===== config.mk =====
export PLATFORM = ihp-sg13g2
export DESIGN_NAME = vga_timing_gen_flat
export DESIGN_NICKNAME = d
export VERILOG_FILES = /design/src/rtl/vga_timing_pkg.sv /design/src/rtl/vga_timing_gen_if.sv /design/src/rtl/sync_delay_line.sv /design/src/rtl/vga_timing_gen.sv /design/src/flat_wrapper.sv
export SDC_FILE = /design/constraint.sdc
export NUM_CORES = 1
export LEC_CHECK = 0
export BUFFER_PORTS_ARGS = -buffer_cell sg13g2_buf_2
export CORE_MARGIN = 25
export CORE_UTILIZATION = 52
export CTS_CLUSTER_SIZE = 7
export DETAILED_ROUTE_END_ITERATION = 10
export PLACE_DENSITY_LB_ADDON = 0.05
export SLEW_MARGIN = 10
export SYNTH_ARGS = -nofsm -noshare
export SYNTH_HDL_FRONTEND = slang
export SYNTH_SLANG_ARGS = --single-unit

===== constraint.sdc =====
create_clock -name vga_clk -period 2.7 [get_ports vga_clk]
set_input_delay 0.135 -clock vga_clk [delete_from_list [all_inputs] [get_ports vga_clk]]
set_output_delay 0.135 -clock vga_clk [all_outputs]
set_load 0.005 [all_outputs]

===== src/rtl/vga_timing_pkg.sv =====
// vga_timing_pkg: default 640x480@60 timing constants and the sprite position set type
package vga_timing_pkg;
   localparam int H_VISIBLE = 640;
   localparam int H_FRONT   = 16;
   localparam int H_SYNC    = 96;
   localparam int H_BACK    = 48;
   localparam int H_TOTAL   = H_VISIBLE + H_FRONT + H_SYNC + H_BACK;
   localparam int V_VISIBLE = 480;
   localparam int V_FRONT   = 10;
   localparam int V_SYNC    = 2;
   localparam int V_BACK    = 33;
   localparam int V_TOTAL   = V_VISIBLE + V_FRONT + V_SYNC + V_BACK;
   localparam int HS_START  = H_VISIBLE + H_FRONT;
   localparam int HS_END    = HS_START + H_SYNC - 1;
   localparam int VS_START  = V_VISIBLE + V_FRONT;
   localparam int VS_END    = VS_START + V_SYNC - 1;
   typedef struct packed {
      logic [9:0] fire_x;
      logic [9:0] fire_y;
      logic [9:0] ball_x;
      logic [9:0] ball_y;
   } pos_set_t;
endpackage


===== src/rtl/vga_timing_gen_if.sv =====
// vga_timing_gen_if: valid/ready position offer from game logic to the timing generator
interface vga_timing_gen_if;
   logic       pos_valid;
   logic       pos_ready;
   logic [9:0] fire_x_in;
   logic [9:0] fire_y_in;
   logic [9:0] ball_x_in;
   logic [9:0] ball_y_in;
   modport master (output pos_valid, fire_x_in, fire_y_in, ball_x_in, ball_y_in, input pos_ready);
   modport slave  (input pos_valid, fire_x_in, fire_y_in, ball_x_in, ball_y_in, output pos_ready);
endinterface


===== src/rtl/sync_delay_line.sv =====
// sync_delay_line: N-stage shift register resetting to 1 (idle level of active-low syncs)
module sync_delay_line #(
   parameter int N = 1
) (
   input  logic clk,
   input  logic rst,
   input  logic i_d,
   output logic o_q
);
   if (N == 0) begin : g_wire
      logic w_unused;
      assign w_unused = clk ^ rst;
      assign o_q = i_d;
   end else begin : g_sr
      logic [N-1:0] r_sr;
      always_ff @(posedge clk)
         if (rst) r_sr <= '1;
         else r_sr <= N'({r_sr, i_d});
      assign o_q = r_sr[N-1];
   end
endmodule


===== src/rtl/vga_timing_gen.sv =====
// vga_timing_gen: VGA pixel counters, delayed syncs and frame-atomic sprite position registers
module vga_timing_gen #(
   parameter int H_VISIBLE  = vga_timing_pkg::H_VISIBLE,
   parameter int H_FRONT    = vga_timing_pkg::H_FRONT,
   parameter int H_SYNC     = vga_timing_pkg::H_SYNC,
   parameter int H_BACK     = vga_timing_pkg::H_BACK,
   parameter int V_VISIBLE  = vga_timing_pkg::V_VISIBLE,
   parameter int V_FRONT    = vga_timing_pkg::V_FRONT,
   parameter int V_SYNC     = vga_timing_pkg::V_SYNC,
   parameter int V_BACK     = vga_timing_pkg::V_BACK,
   parameter int SYNC_DELAY = 1
) (
   input  logic             vga_clk,
   input  logic             reset,
   vga_timing_gen_if.slave  pos,
   output logic [9:0]       DrawX,
   output logic [9:0]       DrawY,
   output logic             blank,
   output logic             hs,
   output logic             vs,
   output logic             frame_start,
   output logic [9:0]       FireX,
   output logic [9:0]       FireY,
   output logic [9:0]       BallX,
   output logic [9:0]       BallY
);
   import vga_timing_pkg::*;
   localparam int H_TOT = H_VISIBLE + H_FRONT + H_SYNC + H_BACK;
   localparam int V_TOT = V_VISIBLE + V_FRONT + V_SYNC + V_BACK;
   localparam logic [9:0] H_LAST = 10'(H_TOT - 1);
   localparam logic [9:0] V_LAST = 10'(V_TOT - 1);
   localparam logic [9:0] H_VIS  = 10'(H_VISIBLE);
   localparam logic [9:0] V_VIS  = 10'(V_VISIBLE);
   localparam logic [9:0] HS_LO  = 10'(H_VISIBLE + H_FRONT);
   localparam logic [9:0] HS_HI  = 10'(H_VISIBLE + H_FRONT + H_SYNC - 1);
   localparam logic [9:0] VS_LO  = 10'(V_VISIBLE + V_FRONT);
   localparam logic [9:0] VS_HI  = 10'(V_VISIBLE + V_FRONT + V_SYNC - 1);
   if (H_TOT >= 1024 || V_TOT >= 1024 || SYNC_DELAY < 0 || SYNC_DELAY > 4) begin : g_bad_params
      $error("vga_timing_gen: totals must be below 1024 and SYNC_DELAY within 0..4");
   end
   logic [9:0] r_hc, r_vc;
   logic       r_pend_full;
   pos_set_t   r_pend, r_pos;
   logic       w_h_end, w_commit, w_xfer, w_hs_raw, w_vs_raw;
   assign w_h_end       = r_hc == H_LAST;
   assign w_commit      = w_h_end && r_vc == V_LAST;
   // Holding ready low on the commit cycle keeps accept and commit mutually exclusive
   assign pos.pos_ready = r_vc >= V_VIS && !w_commit;
   assign w_xfer        = pos.pos_valid && pos.pos_ready;
   assign w_hs_raw      = !(r_hc >= HS_LO && r_hc <= HS_HI);
   assign w_vs_raw      = !(r_vc >= VS_LO && r_vc <= VS_HI);
   assign DrawX         = r_hc;
   assign DrawY         = r_vc;
   assign blank         = r_hc < H_VIS && r_vc < V_VIS;
   assign frame_start   = r_hc == '0 && r_vc == '0;
   assign FireX         = r_pos.fire_x;
   assign FireY         = r_pos.fire_y;
   assign BallX         = r_pos.ball_x;
   assign BallY         = r_pos.ball_y;
   always_ff @(posedge vga_clk)
      if (reset) begin
         r_hc        <= '0;
         r_vc        <= '0;
         r_pend      <= '0;
         r_pend_full <= 1'b0;
         r_pos       <= '0;
      end else begin
         r_hc <= w_h_end ? '0 : r_hc + 10'd1;
         if (w_h_end) r_vc <= w_commit ? '0 : r_vc + 10'd1;
         if (w_xfer) begin
            r_pend      <= {pos.fire_x_in, pos.fire_y_in, pos.ball_x_in, pos.ball_y_in};
            r_pend_full <= 1'b1;
         end else if (w_commit && r_pend_full) begin
            r_pos       <= r_pend;
            r_pend_full <= 1'b0;
         end
      end
   sync_delay_line #(.N(SYNC_DELAY)) u_hs_dly (.clk(vga_clk), .rst(reset), .i_d(w_hs_raw), .o_q(hs));
   sync_delay_line #(.N(SYNC_DELAY)) u_vs_dly (.clk(vga_clk), .rst(reset), .i_d(w_vs_raw), .o_q(vs));
endmodule


===== src/flat_wrapper.sv =====
// flat-port wrapper written by rule: the top's interface ports become plain ports
module vga_timing_gen_flat import vga_timing_pkg::*;
#(
   parameter int H_VISIBLE  = vga_timing_pkg::H_VISIBLE,
   parameter int H_FRONT    = vga_timing_pkg::H_FRONT,
   parameter int H_SYNC     = vga_timing_pkg::H_SYNC,
   parameter int H_BACK     = vga_timing_pkg::H_BACK,
   parameter int V_VISIBLE  = vga_timing_pkg::V_VISIBLE,
   parameter int V_FRONT    = vga_timing_pkg::V_FRONT,
   parameter int V_SYNC     = vga_timing_pkg::V_SYNC,
   parameter int V_BACK     = vga_timing_pkg::V_BACK,
   parameter int SYNC_DELAY = 1
)
  (vga_clk, reset, DrawX, DrawY, blank, hs, vs, frame_start, FireX, FireY, BallX, BallY, pos_pos_valid, pos_fire_x_in, pos_fire_y_in, pos_ball_x_in, pos_ball_y_in, pos_pos_ready);
  vga_timing_gen_if pos_i ();
  input  logic vga_clk;
  input  logic reset;
  output logic [9:0] DrawX;
  output logic [9:0] DrawY;
  output logic blank;
  output logic hs;
  output logic vs;
  output logic frame_start;
  output logic [9:0] FireX;
  output logic [9:0] FireY;
  output logic [9:0] BallX;
  output logic [9:0] BallY;
  input wire logic [$bits(pos_i.pos_valid)-1:0] pos_pos_valid;
  input wire logic [$bits(pos_i.fire_x_in)-1:0] pos_fire_x_in;
  input wire logic [$bits(pos_i.fire_y_in)-1:0] pos_fire_y_in;
  input wire logic [$bits(pos_i.ball_x_in)-1:0] pos_ball_x_in;
  input wire logic [$bits(pos_i.ball_y_in)-1:0] pos_ball_y_in;
  output wire logic [$bits(pos_i.pos_ready)-1:0] pos_pos_ready;
  assign pos_i.pos_valid = pos_pos_valid;
  assign pos_i.fire_x_in = pos_fire_x_in;
  assign pos_i.fire_y_in = pos_fire_y_in;
  assign pos_i.ball_x_in = pos_ball_x_in;
  assign pos_i.ball_y_in = pos_ball_y_in;
  assign pos_pos_ready = pos_i.pos_ready;
  vga_timing_gen #(.H_VISIBLE(H_VISIBLE), .H_FRONT(H_FRONT), .H_SYNC(H_SYNC), .H_BACK(H_BACK), .V_VISIBLE(V_VISIBLE), .V_FRONT(V_FRONT), .V_SYNC(V_SYNC), .V_BACK(V_BACK), .SYNC_DELAY(SYNC_DELAY)) u_core (.vga_clk(vga_clk), .reset(reset), .pos(pos_i), .DrawX(DrawX), .DrawY(DrawY), .blank(blank), .hs(hs), .vs(vs), .frame_start(frame_start), .FireX(FireX), .FireY(FireY), .BallX(BallX), .BallY(BallY));
endmodule

===== ihp-sg13g2_excerpts/config.mk =====
# Excerpt of ihp-sg13g2/config.mk
# The design's config.mk overrides what is set with ?=.
export DONT_USE_CELLS += \
sg13g2_lgcp_1 \
sg13g2_sighold \
sg13g2_slgcp_1 \
sg13g2_dfrbp_2
export MIN_ROUTING_LAYER    ?= Metal2
export MAX_ROUTING_LAYER    ?= Metal5

===== ihp-sg13g2_excerpts/tech.lef =====
# Excerpt of ihp-sg13g2/lef/sg13g2_tech.lef
LAYER Metal1
  TYPE ROUTING ;
  DIRECTION HORIZONTAL ;
  PITCH 0.42 ;
  WIDTH 0.16 ;
END Metal1
LAYER Metal2
  TYPE ROUTING ;
  DIRECTION VERTICAL ;
  PITCH 0.48 ;
  WIDTH 0.20 ;
END Metal2
LAYER Metal3
  TYPE ROUTING ;
  DIRECTION HORIZONTAL ;
  PITCH 0.42 ;
  WIDTH 0.20 ;
END Metal3
LAYER Metal4
  TYPE ROUTING ;
  DIRECTION VERTICAL ;
  PITCH 0.48 ;
  WIDTH 0.20 ;
END Metal4
LAYER Metal5
  TYPE ROUTING ;
  DIRECTION HORIZONTAL ;
  PITCH 0.42 ;
  WIDTH 0.20 ;
END Metal5
# Excerpt of ihp-sg13g2/lef/sg13g2_stdcell.lef
SITE CoreSite
  CLASS CORE ;
  SIZE 0.48 BY 3.78 ;
END CoreSite

===== ihp-sg13g2_excerpts/setRC.tcl =====
# Excerpt of ihp-sg13g2/setRC.tcl
# Resistance in kohm and capacitance in pF, per um of wire. Final timing uses extracted values instead.
set_layer_rc -layer Metal2 -resistance 2.53519E-03 -capacitance 1.69121E-04
set_layer_rc -layer Metal3 -resistance 1.54329E-03 -capacitance 1.82832E-04
set_layer_rc -layer Metal4 -resistance 6.31424E-04 -capacitance 1.66454E-04
set_layer_rc -layer Metal5 -resistance 6.84051E-04 -capacitance 8.57431E-05
set_wire_rc -signal -resistance 2.07259E-03 -capacitance 1.73072E-04
set_wire_rc -clock -resistance 2.48603E-03 -capacitance 1.44812E-04

===== ihp-sg13g2_excerpts/cells.lib =====
/* Excerpt of the cell library that the flow read, with its values unchanged. It holds, for a
   selection of cell families, the type with the most total area after synthesis of run 1. Some
   cells of the worst setup path after synthesis of run 1 are included. Some of that path's arcs
   have their delay table, in full. The other tables are samples, cut to their first index points.
   Everything else is left out. */
/* ihp-sg13g2/lib/sg13g2_stdcell_typ_1p20V_25C.lib */
library (sg13g2_stdcell_typ_1p20V_25C) {
  delay_model : table_lookup;
  capacitive_load_unit (1,pf);
  leakage_power_unit : "1pW";
  time_unit : "1ns";
  voltage_unit : "1V";
  nom_temperature : 25;
  nom_voltage : 1.2;
  operating_conditions (sg13g2_stdcell_typ_1p20V_25C) {
    process : 1;
    temperature : 25;
    voltage : 1.2;
  }
  power_lut_template (POWER_7x7ds1) {
    variable_1 : input_transition_time;
    variable_2 : total_output_net_capacitance;
  }
  lu_table_template (TIMING_DELAY_7x7ds1) {
    variable_1 : input_net_transition;
    variable_2 : total_output_net_capacitance;
  }
  power_lut_template (passive_POWER_7x1ds1) {
    variable_1 : input_transition_time;
  }
  cell (sg13g2_a21oi_1) {
    area : 9.072;
    cell_leakage_power : 114.477;
    pin (Y) {
      direction : "output";
      function : "!((A1*A2)+B1)";
    }
    pin (A1) {
      direction : "input";
      capacitance : 0.00301392;
    }
    pin (A2) {
      direction : "input";
      capacitance : 0.00304949;
    }
    pin (B1) {
      direction : "input";
      capacitance : 0.00287829;
    }
  }
  cell (sg13g2_dfrbpq_1) {
    area : 48.9888;
    cell_leakage_power : 510.516;
    pin (Q) {
      direction : "output";
      function : "IQ";
      timing () {
        related_pin : "CLK";
        timing_sense : non_unate;
        timing_type : rising_edge;
        cell_rise (TIMING_DELAY_7x7ds1) {
          index_1 ("0.0186, 0.0966, 0.174, 0.3294, 0.6408, 1.263, 2.5074");
          index_2 ("0.001, 0.0234, 0.039, 0.0648, 0.108, 0.18, 0.3");
          values ( \
            "0.156312, 0.221556, 0.264872, 0.336742, 0.456284, 0.655461, 0.98727", \
            "0.193883, 0.259702, 0.303134, 0.374646, 0.494267, 0.693571, 1.02603", \
            "0.219552, 0.28525, 0.328671, 0.400172, 0.519756, 0.718981, 1.05283", \
            "0.258003, 0.323679, 0.367198, 0.438686, 0.558207, 0.75734, 1.0894", \
            "0.313349, 0.378983, 0.422406, 0.494019, 0.613563, 0.812697, 1.14462", \
            "0.389671, 0.455303, 0.498808, 0.570266, 0.689911, 0.889149, 1.22102", \
            "0.492522, 0.55849, 0.601935, 0.673454, 0.793027, 0.992345, 1.32417" \
          );
        }
      }
    }
    pin (CLK) {
      direction : "input";
      capacitance : 0.00276968;
      internal_power () {
        rise_power (passive_POWER_7x1ds1) {
          index_1 ("0.0186, 0.0966, 0.174");
          values ( \
            "0.0110468, 0.0106605, 0.0106869" \
          );
        }
      }
    }
    pin (D) {
      direction : "input";
      capacitance : 0.00141962;
    }
    pin (RESET_B) {
      direction : "input";
      capacitance : 0.00508666;
    }
    ff (IQ,IQN) {
      clear : "RESET_B'";
      clocked_on : "CLK";
      next_state : "D";
    }
  }
  cell (sg13g2_nand2_1) {
    area : 7.2576;
    cell_leakage_power : 81.2456;
    pin (Y) {
      direction : "output";
      function : "!(A*B)";
      internal_power () {
        related_pin : "B";
        rise_power (POWER_7x7ds1) {
          index_1 ("0.0186, 0.0966, 0.174");
          index_2 ("0.001, 0.0234, 0.039");
          values ( \
            "0.00191815, 0.00206323, 0.00203896", \
            "0.00176814, 0.00192937, 0.00193448", \
            "0.00188254, 0.00186873, 0.00190522" \
          );
        }
      }
    }
    pin (A) {
      direction : "input";
      capacitance : 0.00288593;
    }
    pin (B) {
      direction : "input";
      capacitance : 0.00297812;
    }
  }
  cell (sg13g2_nand4_1) {
    area : 10.8864;
    pin (Y) {
      direction : "output";
      function : "!(A*B*C*D)";
      timing () {
        related_pin : "D";
        timing_sense : negative_unate;
        timing_type : combinational;
        cell_fall (TIMING_DELAY_7x7ds1) {
          index_1 ("0.0186, 0.0966, 0.174, 0.3294, 0.6408, 1.263, 2.5074");
          index_2 ("0.001, 0.0234, 0.039, 0.0648, 0.108, 0.18, 0.3");
          values ( \
            "0.0829563, 0.26089, 0.383439, 0.585524, 0.924268, 1.4886, 2.429", \
            "0.108794, 0.289985, 0.412895, 0.615797, 0.954387, 1.51909, 2.45905", \
            "0.1265, 0.313436, 0.436884, 0.639755, 0.978807, 1.54337, 2.48389", \
            "0.15249, 0.354015, 0.480567, 0.684932, 1.02435, 1.58912, 2.53059", \
            "0.187634, 0.422377, 0.557601, 0.77073, 1.11463, 1.68012, 2.62139", \
            "0.228723, 0.531543, 0.685669, 0.918641, 1.28188, 1.86062, 2.80524", \
            "0.284925, 0.693449, 0.885356, 1.15815, 1.56272, 2.18255, 3.1595" \
          );
        }
      }
    }
    pin (A) {
      direction : "input";
      capacitance : 0.00287103;
    }
    pin (B) {
      direction : "input";
      capacitance : 0.00301034;
    }
    pin (C) {
      direction : "input";
      capacitance : 0.00302907;
    }
    pin (D) {
      direction : "input";
      capacitance : 0.00299934;
    }
  }
  cell (sg13g2_nor2_1) {
    area : 7.2576;
    pin (Y) {
      direction : "output";
      function : "!(A+B)";
      timing () {
        related_pin : "B";
        timing_sense : negative_unate;
        timing_type : combinational;
        cell_rise (TIMING_DELAY_7x7ds1) {
          index_1 ("0.0186, 0.0966, 0.174, 0.3294, 0.6408, 1.263, 2.5074");
          index_2 ("0.001, 0.0234, 0.039, 0.0648, 0.108, 0.18, 0.3");
          values ( \
            "0.0354437, 0.167884, 0.257977, 0.406183, 0.654438, 1.06774, 1.75696", \
            "0.0583183, 0.203188, 0.293381, 0.442158, 0.690831, 1.10461, 1.79402", \
            "0.0706742, 0.236449, 0.327929, 0.476635, 0.725244, 1.14, 1.82824", \
            "0.0875366, 0.294866, 0.395804, 0.54924, 0.798443, 1.21217, 1.90141", \
            "0.110238, 0.382659, 0.507416, 0.682432, 0.944948, 1.36212, 2.05097", \
            "0.139966, 0.503209, 0.664244, 0.885028, 1.19355, 1.64636, 2.34522", \
            "0.178398, 0.659607, 0.878351, 1.16965, 1.5666, 2.11326, 2.89652" \
          );
        }
      }
    }
    pin (A) {
      direction : "input";
      capacitance : 0.00304068;
    }
    pin (B) {
      direction : "input";
      capacitance : 0.00291906;
    }
  }
  cell (sg13g2_xor2_1) {
    area : 14.5152;
    cell_leakage_power : 184.817;
    pin (X) {
      direction : "output";
      function : "(A^B)";
    }
    pin (A) {
      direction : "input";
      capacitance : 0.00574527;
    }
    pin (B) {
      direction : "input";
      capacitance : 0.00513561;
    }
  }
}

* Use of the excerpt's cells after synthesis of run 1
** Cells by type
- dfrbpq_1 :: number 103, total area 5045.8 um2
- nand2_1 :: number 166, total area 1204.8 um2
- a21oi_1 :: number 85, total area 771.1 um2
- xor2_1 :: number 14, total area 203.2 um2
- nor2_1 :: number 23, total area 166.9 um2
- nand4_1 :: number 8, total area 87.1 um2
- other types (21) :: number 70, total area 802.0 um2
- all cells :: number 469, total area 8280.9 um2

* Worst setup path after synthesis of run 1, arc by arc
No wires, ideal clock.
** Launch
- Kind :: reg-to-reg
- Launch clock arrival :: 0.0000 ns
** Arcs
- dfrbpq_1 :: timing arc CLK -> Q, edges rise -> rise, input slew 0.0000 ns, load capacitance 0.0259 pF, cell delay 0.2193 ns
- nand4_1 :: timing arc C -> Y, edges rise -> fall, input slew 0.1130 ns, load capacitance 0.0136 pF, cell delay 0.2125 ns
- nor4_2 :: timing arc B -> Y, edges fall -> rise, input slew 0.1866 ns, load capacitance 0.0195 pF, cell delay 0.2641 ns
- buf_2 :: timing arc A -> X, edges rise -> rise, input slew 0.2294 ns, load capacitance 0.0325 pF, cell delay 0.1812 ns
- nand4_1 :: timing arc D -> Y, edges rise -> fall, input slew 0.0810 ns, load capacitance 0.0050 pF, cell delay 0.1363 ns
- xor2_1 :: timing arc B -> X, edges fall -> fall, input slew 0.1045 ns, load capacitance 0.0028 pF, cell delay 0.1195 ns
- nor2_1 :: timing arc B -> Y, edges fall -> rise, input slew 0.0532 ns, load capacitance 0.0014 pF, cell delay 0.0481 ns
** End of the path
- Arrival time :: 1.1810 ns
- Required time :: 2.5785 ns
- Setup slack :: 1.3975 ns

==> results of run 1 <==
-- stage by stage --
step           util [%]  power [mW]
6_report           72.6        2.99
5_1_grt            72.6        3.07
4_1_cts            72.6        3.01
3_5_place_dp       65.4        2.15
3_3_place_gp       65.4        2.15
2_1_floorplan         -        2.12
-- layout by cell type (no fill, tap or decap), drive strengths merged, types with 3 or more instances in the layout --
cell / n
o21ai: 3
inv: 11
xnor2: 4
dlygate4sd3: 40
nor2: 23
a21oi: 85
nand2: 166
dfrbpq: 103
xor2: 14
buf: 165
nor3: 3
nand4: 8
nand3: 7
tiehi: 103
nor4: 4
and2: 3
-- layout make-up --
type / count / area, um^2
clock buffer: 17 / 392
clock inverter: 9 / 49.0
fill: 711 / 4150
inverter: 2 / 10.9
multi-input combinational: 332 / 2840
sequential: 103 / 5050
tie: 103 / 748
timing repair buffer: 188 / 1920
-- repair_timing --
action | 4_1_cts | 5_1_grt
resized for setup | 0 | 0
hold buffers | 40 | 0
endpoints found under the setup margin | 0 | 0
endpoints found under the hold margin | 40 | 0
-- worst max-delay path, cell delays in order (launching register included) --
cell and delay (ns):
dfrbpq_1 0.22, or4_1 0.24, nor3_1 0.30, nand3_1 0.31
buf_1 0.20, buf_1 0.14, buf_1 0.15, nand2_1 0.07
a21oi_1 0.07
-- how the worst max path moves through the flow --
stage / start / slack, ns / to
after floorplan: u_core.DrawX[0]$_SDFF_PP0_ / 1.40 / u_core.DrawY[3]$_SDFFE_PP0P_
after global placement: u_core.DrawX[0]$_SDFF_PP0_ / 0.89 / u_core.BallX[2]$_SDFFE_PP0P_
after detailed placement: u_core.DrawY[5]$_SDFFE_PP0P_ / 0.88 / u_core.BallX[6]$_SDFFE_PP0P_
after CTS: u_core.DrawY[5]$_SDFFE_PP0P_ / 0.87 / u_core.BallX[6]$_SDFFE_PP0P_
after global routing: u_core.DrawX[0]$_SDFF_PP0_ / 0.74 / u_core.BallX[6]$_SDFFE_PP0P_
final: u_core.DrawY[5]$_SDFFE_PP0P_ / 0.89 / u_core.BallX[6]$_SDFFE_PP0P_
-- routing by layer --
layer   up-vias  GRT usage (%)  share of wire [%]
Metal1     2081              -                  -
Metal5        -              0                  0
Metal3       32           10.5                 42
Metal2     1619           18.4                 57
Metal4        0              0               0.80
-- state kept, by name (all words and copies together), names as in the netlist --
name                 flops
u_core.r_pend_full       1
u_core.DrawX            10
u_core.r_pend           40
u_core.FireX            10
u_core.u_hs_dly.o_q      1
u_core.BallY            10
u_core.u_vs_dly.o_q      1
u_core.FireY            10
u_core.BallX            10
u_core.DrawY            10
-- power breakdown --
| group | internal, mW | switching [mW] | total (mW) |
|---|---|---|---|
| clock | 0.457 | 0.364 | 0.821 |
| combinational | 0.0560 | 0.0466 | 0.103 |
| sequential | 2.06 | 0.00367 | 2.06 |
-- cells by family after synthesis --
group / after synthesis / synth area share (%)
simple gates: 224 / 21.2
flops: 103 / 60.9
compound gates: 90 / 9.95
buf+inv: 33 / 4.71
xor+xnor: 18 / 3.16
other cells: 1 / 0.0876
==> qor.yml, run 1 <==
status:
  status: "finished, violations left"
  violations: "max-fanout violations"
setup_path:
  cp_max_fo: 7
  r2r_cells: 8
  rrSetupSlack_ns: 0.89
  end_kind: "register"
  cp.arrival_ns: 2.03
  crit_type: "reg -> reg"
  worst_ep_required_time_ns: 2.92
  worstReg2RegEnd: "u_core.BallX[6]$_SDFFE_PP0P_"
  critPathLaunchType: "register"
  r2r-start: "u_core.DrawY[5]$_SDFFE_PP0P_"
grt:
  grt_max_degree: 17
  antenna_found_initial: 0
  grt_use_total_pct: 7.02
  grt-ovfl-total: 0
  grt_pass1_vias: 3921
  grt_pass1_wl_mm: 25.1
clocking:
  clock-sinks: 103
  cts-buffers-inserted: 17
  post-cts-setup-buffer-count: 0
  htree_levels: 4
  cts_root_buf: "buf_4"
  cts_tree: "done"
  path_clk_slew_ns: 0.04
  ctsLongestPathBuffers: 2
  worstSkewPairLatency_ns: 0.33
die:
  num_tap_cells: 0
  start_util_pct: 54.6
  die_h_um: 176
  die_x_um: 176
  core_um2: 15200
  die_area_um2: 31000
  num_rows: 32
  num_io_pins: 108
drt:
  vias_per_cell: 4.95
  vias: 3732
  drc: 0
  wl_per_cell_um: 21.1
  postRouteAntennaNets: 0
  drt-total-wl_mm: 15.9
  wl_metal2_mm: 9.16
  drt_first_pass_iters: 4
  metal3WireLength_mm: 6.65
  drtIter0Drc: 131
  wl_metal4_um: 127
logic_synthesis:
  syn_avg_cell_area_um2: 17.7
  synth_top_area_share_pct: 60.9
  yosysSeqAreaShare_pct: 60.9
  synth.area.top_cells: "dfrbpq_1 (61%), nand2_1 (15%), a21oi_1 (9.3%)"
  yosys_most_used_dff: "dfrbpq_1"
  synth_cell_types: 27
  netlist_instances: 469
  synthTopCellsByCount: "nand2_1 (166), dfrbpq_1 (103), a21oi_1 (85)"
  synth_area_um2: 8280
  yosys.area.top_type: "dfrbpq_1"
  yosys_warnings: 1
  synth-seq-cells: 103
  synth.most_common_cell: "nand2_1"
placed_design:
  dp.cells: 688
  gp_congestion: 0.541
  placed_area_um2: 9910
  io_buffers: 107
  dp_hpwl_mm: 12.6
  dp_worst_setup_slack_ns: 0.882
hold_path:
  hold_depth: 3
  whs_endpoint: "u_core.u_vs_dly.o_q$_SDFF_PP1_"
  hp-class: "in -> reg"
  min_from: "reset"
finish:
  final_cell_area_um2: 11000
  diodes: 0
  syn_to_final_growth_pct: 32.9
  drive_gt1_share_pct: 16.7
  final_cells: 754
  nets: 790
timing:
  slew_headroom_pct: 86.5
  drv_fanout: 1
  fin_crit_sh_pct: 67.1
  fin_crit_ns: 1.81
  clock.fmax_mhz: 552
  finalSetupViolCount: 0
  clock_skew_ns: 0.00277
  drv_slew: 0
  tightestPinTransition_ns: 0.339
  hold_viol: 0
  grt_setup_unrepaired: "no"
  setup_slack_ns: 0.889
  timing.hold.ws_ns: 0.0315
  setup_tns_ns: 0
run:
  maxCapViolations: 0
power_and_ir_drop:
  power_density_nw_per_um2: 272
  p_leak_nw: 320
  ir_worst_vdd_uv: 5460
Power figures use the tool's default switching activity.
==> inputs of run 2 (changes only) <==
clock period = 1.7 ns   (was 2.7 ns; I/O delays follow)
==> run 2 against run 1 <==
Compared with the run above:
- the flow still finishes with violations (max-fanout violations)
- global-route usage increased by 0.25 points
- sequential share of layout area decreased by 0.52 points
- critical path depth unchanged
- core utilization increased by 0.84 points
- count of clock-buffer cells in the layout unchanged
- flip-flop and latch count unchanged
- sequential power increased by 59%
- register-to-register slack got worse by 0.71 ns
- worst hold slack improved by 0.25 ns
- non-clock buffer count increased by 8
- critical endpoint is now u_core.r_pend[36]$_SDFFE_PP0P_
==> qor.yml, run 2 (synthesis gave the netlist of run 1 again) <==
grt:
  grt_use_total_pct: 7.27
  grt_max_degree: 17
  antenna_found_initial: 0
  grt_pass1_wl_mm: 26.0
  grt_pass1_vias: 3984
  grt-ovfl-total: 0
setup_path:
  end_kind: "register"
  critPathLaunchType: "register"
  cp_max_fo: 8
  crit_type: "reg -> reg"
  rrSetupSlack_ns: 0.18
  worst_ep_required_time_ns: 1.90
  cp.arrival_ns: 1.73
clocking:
  ctsLongestPathBuffers: 2
  worstSkewPairLatency_ns: 0.34
  clock-sinks: 103
  cts_root_buf: "buf_4"
  htree_levels: 4
  cts_tree: "done"
  cts-buffers-inserted: 17
  path_clk_slew_ns: 0.04
finish:
  regMostFlops: "u_core.r_pend"
  layout_commonest_cell: "nand2_1"
  nets: 798
  final_cell_area_um2: 11100
  diodes: 0
  largest_reg_flops: 40
  syn_to_final_growth_pct: 34.4
  layout_common_cells: "nand2_1 (166), buf_2 (115), dfrbpq_1 (103), tiehi (103), a21oi_1 (85)"
  final_cells: 762
  drive_gt1_share_pct: 18.0
  fin_util_pct: 73.5
placed_design:
  io_buffers: 107
  dp.cells: 692
  placed_area_um2: 9980
  dp_hpwl_mm: 12.7
  gp_congestion: 0.532
  dp_worst_setup_slack_ns: 0.119
die:
  core_um2: 15200
  num_rows: 32
  num_tap_cells: 0
  num_io_pins: 108
  start_util_pct: 54.6
  die_area_um2: 31000
  die_x_um: 176
  die_h_um: 176
drt:
  vias: 3768
  drtIter0Drc: 175
  postRouteAntennaNets: 0
  drt_first_pass_iters: 6
  drc: 0
  vias_per_cell: 4.94
  drt-total-wl_mm: 16.3
  wl_per_cell_um: 21.4
power_and_ir_drop:
  power_density_nw_per_um2: 428
  total_power_mw: 4.76
  p_leak_nw: 311
  ir_worst_vdd_uv: 9310
timing:
  drv_slew: 0
  slew_headroom_pct: 89.9
  drv_fanout: 1
  grt_setup_unrepaired: "no"
  clock_skew_ns: 0.00539
  clock.fmax_mhz: 657
  fin_crit_ns: 1.52
  fin_crit_sh_pct: 89.6
  finalSetupViolCount: 0
  setup_slack_ns: 0.177
  timing.hold.ws_ns: 0.285
  hold_viol: 0
  setup_tns_ns: 0
  tightestPinTransition_ns: 0.253
status:
  status: "finished, violations left"
  violations: "max-fanout violations"
hold_path:
  hp-class: "in -> reg"
run:
  maxCapViolations: 0
run 2: cell types whose count changed in the layout (fill, tap and decap cells not counted), sizes merged:
cell / delta
buf: +6
dlygate4sd3: +2
run 2: worst paths after layout:
| path | cells past startpoint | start | endpoint |
|---|---|---|---|
| worst max-delay path | 8 | u_core.DrawX[0]$_SDFF_PP0_ | u_core.r_pend[36]$_SDFFE_PP0P_ |
| worst min-delay path | 3 | reset | u_core.r_pend[6]$_SDFFE_PP0P_ |
| worst max register to register | 8 | u_core.DrawX[0]$_SDFF_PP0_ | u_core.r_pend[36]$_SDFFE_PP0P_ |
| worst min register to register | 2 | u_core.r_pend[33]$_SDFFE_PP0P_ | u_core.FireX[3]$_SDFFE_PP0P_ |
run 2: final cells by class:
| cell class | count | area (um^2) |
|---|---|---|
| multi-input combinational | 332 | 2840 |
| clock buffer | 17 | 392 |
| tie | 103 | 748 |
| clock inverter | 9 | 49.0 |
| sequential | 103 | 5050 |
| timing repair buffer | 196 | 2040 |
| fill | 702 | 4020 |
| inverter | 2 | 10.9 |
run 2: routing by layer:
metal	global-route usage [%]	wire [um]	vias to the layer above
Metal1	-	-	2102
Metal2	19.3	9480	1627
Metal3	10.6	6630	36
Metal4	0.130	195	3
Metal5	0	12	-
run 2: worst max-delay path, cell delays in order (launching register included):
cell	delay [ns]
dfrbpq_1	0.25
nand4_1	0.25
nor4_2	0.13
buf_2	0.14
a21o_1	0.15
buf_8	0.10
buf_1	0.17
nand2_1	0.11
a21oi_1	0.09
run 2: what timing repair did:
action / in CTS / in global routing
hold buffers: 42 / 0
hold endpoints to repair: 41 / 0
setup buffers: 0 / 2
resized for setup: 0 / 1
endpoints found under the setup margin: 0 / 62
run 2: report_power, final:
group	switching (mW)	internal (mW)	total (mW)
logic	0.0756	0.0911	0.167
registers	0.00566	3.27	3.28
clock network	0.592	0.726	1.32
total	0.673	4.09	4.76
==> inputs of run 3 (changes only) <==
CORE_UTILIZATION = 40   (was 52)
CTS_CLUSTER_SIZE = default   (was 7)
==> run 3 against run 2 <==
Compared with the run above:
- highest routed layer is now Metal4
- cell area increased by 3.8%
- critical path depth decreased by 1
- non-clock buffer count increased by 7
- via count increased by 0.80%
- the flow still finishes with violations (max-fanout violations)
==> qor.yml, run 3 (synthesis gave the netlist of run 1 again) <==
status:
  status: "finished, violations left"
  violations: "max-fanout violations"
grt:
  gr-max-usage-layer: "Metal2"
  antenna_found_initial: 0
  grt_max_degree: 17
  grt_util_metal2_pct: 15.7
  grt-ovfl-total: 0
  grt_pass1_wl_mm: 26.2
  grt_use_total_pct: 6.19
  grt_pass1_vias: 4098
  grtUsagemetal4_pct: 0
  grt_util_metal3_pct: 9.72
drt:
  wl_per_cell_um: 22.0
  postRouteAntennaNets: 0
  vias: 3798
  drt-total-wl_mm: 16.9
  drtIter0Drc: 162
  vias_per_cell: 4.94
  drc: 0
  drt_first_pass_iters: 4
finish:
  regMostFlops: "u_core.r_pend"
  fin_util_pct: 57.8
  syn_to_final_growth_pct: 39.5
  final_cell_area_um2: 11600
  layout_common_cells: "nand2_1 (166), buf_2 (114), dfrbpq_1 (103), tiehi (103), a21oi_1 (85)"
  diodes: 0
  drive_gt1_share_pct: 17.8
  largest_reg_flops: 40
  nets: 805
  layout_commonest_cell: "nand2_1"
timing:
  hold_viol: 0
  tightestPinTransition_ns: 0.311
  clock.fmax_mhz: 660
  fin_crit_sh_pct: 89.1
  fin_crit_ns: 1.51
  grt_setup_unrepaired: "no"
  slew_headroom_pct: 87.6
  drv_slew: 0
  finalSetupViolCount: 0
  clock_skew_ns: 0.00429
  drv_fanout: 1
  setup_tns_ns: 0
setup_path:
  r2r-start: "u_core.DrawY[7]$_SDFFE_PP0P_"
  crit_slowest_cell: "nor3_1"
  cp.arrival_ns: 1.68
  cp_slowest_stage_delay_ns: 0.29
  worstReg2RegEnd: "u_core.r_pend[39]$_SDFFE_PP0P_"
  rrSetupSlack_ns: 0.19
  cp_max_fo: 8
  critPathBufInv: 2
  r2r_cells: 7
  worst_ep_required_time_ns: 1.86
  end_kind: "register"
  crit_family: "simple AND/OR/NAND/NOR gates"
  critPathLaunchType: "register"
  crit_chain: "or4_1, nor3_1, a21o_1, buf_8, buf_2, nand2_1, a21oi_1"
  crit_type: "reg -> reg"
clocking:
  ctsLongestPathBuffers: 2
  path_clk_slew_ns: 0.03
  htree_levels: 4
  worstSkewPairLatency_ns: 0.30
  cts_root_buf: "buf_8"
  cts-buffers-inserted: 17
  clock-sinks: 103
  cts_tree: "done"
  cts_resized: 0
power_and_ir_drop:
  p_sw_uw: 791
  clock_power_share_pct: 38.2
  power_density_nw_per_um2: 483
  p_leak_nw: 591
  intPower_mw: 4.79
  swShare_pct: 14.2
  ir_worst_vdd_uv: 13000
  combPwrFrac_pct: 3.0
  seqPwrFrac_pct: 58.8
die:
  start_util_pct: 41.4
  num_rows: 37
  die_h_um: 194
  die_x_um: 194
  num_tap_cells: 0
  core_um2: 20000
  die_area_um2: 37600
  num_io_pins: 108
hold_path:
  hold_depth: 3
  hp-class: "in -> reg"
  whs_endpoint: "u_core.r_pend_full$_SDFFE_PP0P_"
  min_from: "pos_pos_valid"
run:
  maxCapViolations: 0
placed_design:
  io_buffers: 107
  dp_hpwl_mm: 13.1
  placed_area_um2: 10100
  gp_congestion: 0.501
==> run 3: metrics by stage <==
stage          setup slack [ns]  cells  total power [mW]  hold slack, ns
6_report                  0.185    769              5.59          0.0466
5_1_grt                  0.0471    769              5.72          0.0502
4_1_cts                  0.0551    767              5.63          0.0363
3_5_place_dp             0.0883    700              3.42           0.261
3_3_place_gp              0.152    700              3.42           0.255
2_1_floorplan             0.397    571              3.36           0.191
==> run 3: power groups by stage <==
| stage | combinational [mW] | sequential, mW | clock, mW |
|---|---|---|---|
| after floorplan | 0.0489 | 3.31 | 0 |
| after global placement | 0.106 | 3.31 | 0 |
| after detailed placement | 0.105 | 3.32 | 0 |
| after CTS | 0.163 | 3.28 | 2.19 |
| after global routing | 0.183 | 3.28 | 2.25 |
| final | 0.165 | 3.28 | 2.14 |
==> run 3: layer usage <==
metal | wire length [um] | vias to the layer above | share of wire [%]
Metal1 | - | 2115 | -
Metal2 | 9350 | 1664 | 55
Metal3 | 7460 | 19 | 44
Metal4 | 65 | 0 | 0.39
Metal5 | 0 | - | 0
==> run 3: how the worst max path moves through the flow <==
stage,startpoint,endpoint,slack [ns],depth (start not counted)
final,u_core.DrawY[7]$_SDFFE_PP0P_,u_core.r_pend[39]$_SDFFE_PP0P_,0.19,7
after CTS,u_core.DrawX[0]$_SDFF_PP0_,pos_pos_ready,0.06,5
after detailed placement,u_core.DrawX[0]$_SDFF_PP0_,u_core.r_pend[39]$_SDFFE_PP0P_,0.09,7
after floorplan,u_core.DrawX[0]$_SDFF_PP0_,u_core.DrawY[3]$_SDFFE_PP0P_,0.40,6
after global placement,u_core.DrawX[0]$_SDFF_PP0_,u_core.FireY[5]$_SDFFE_PP0P_,0.15,7
after global routing,u_core.DrawY[7]$_SDFFE_PP0P_,u_core.FireY[5]$_SDFFE_PP0P_,0.05,7
==> run 3: what timing repair did <==
| action | CTS | global route |
|---|---|---|
| hold buffers | 41 | 0 |
| setup buffers | 0 | 2 |
| hold endpoints to repair | 42 | 0 |
| endpoints found under the setup margin | 0 | 67 |
==> run 3: cell type report <==
cell class | count | area, um^2
sequential | 103 | 5050
fill | 1106 | 8450
inverter | 2 | 10.9
tie | 103 | 748
multi-input combinational | 332 | 2840
timing repair buffer | 203 | 2120
clock inverter | 9 | 49.0
clock buffer | 17 | 749
==> run 3: worst reg2reg max path, stage delays in order, from the launching register on <==
cell      delay [ns]
dfrbpq_1        0.22
or4_1           0.23
nor3_1          0.29
a21o_1          0.24
buf_8           0.11
buf_2           0.12
nand2_1         0.08
a21oi_1         0.10
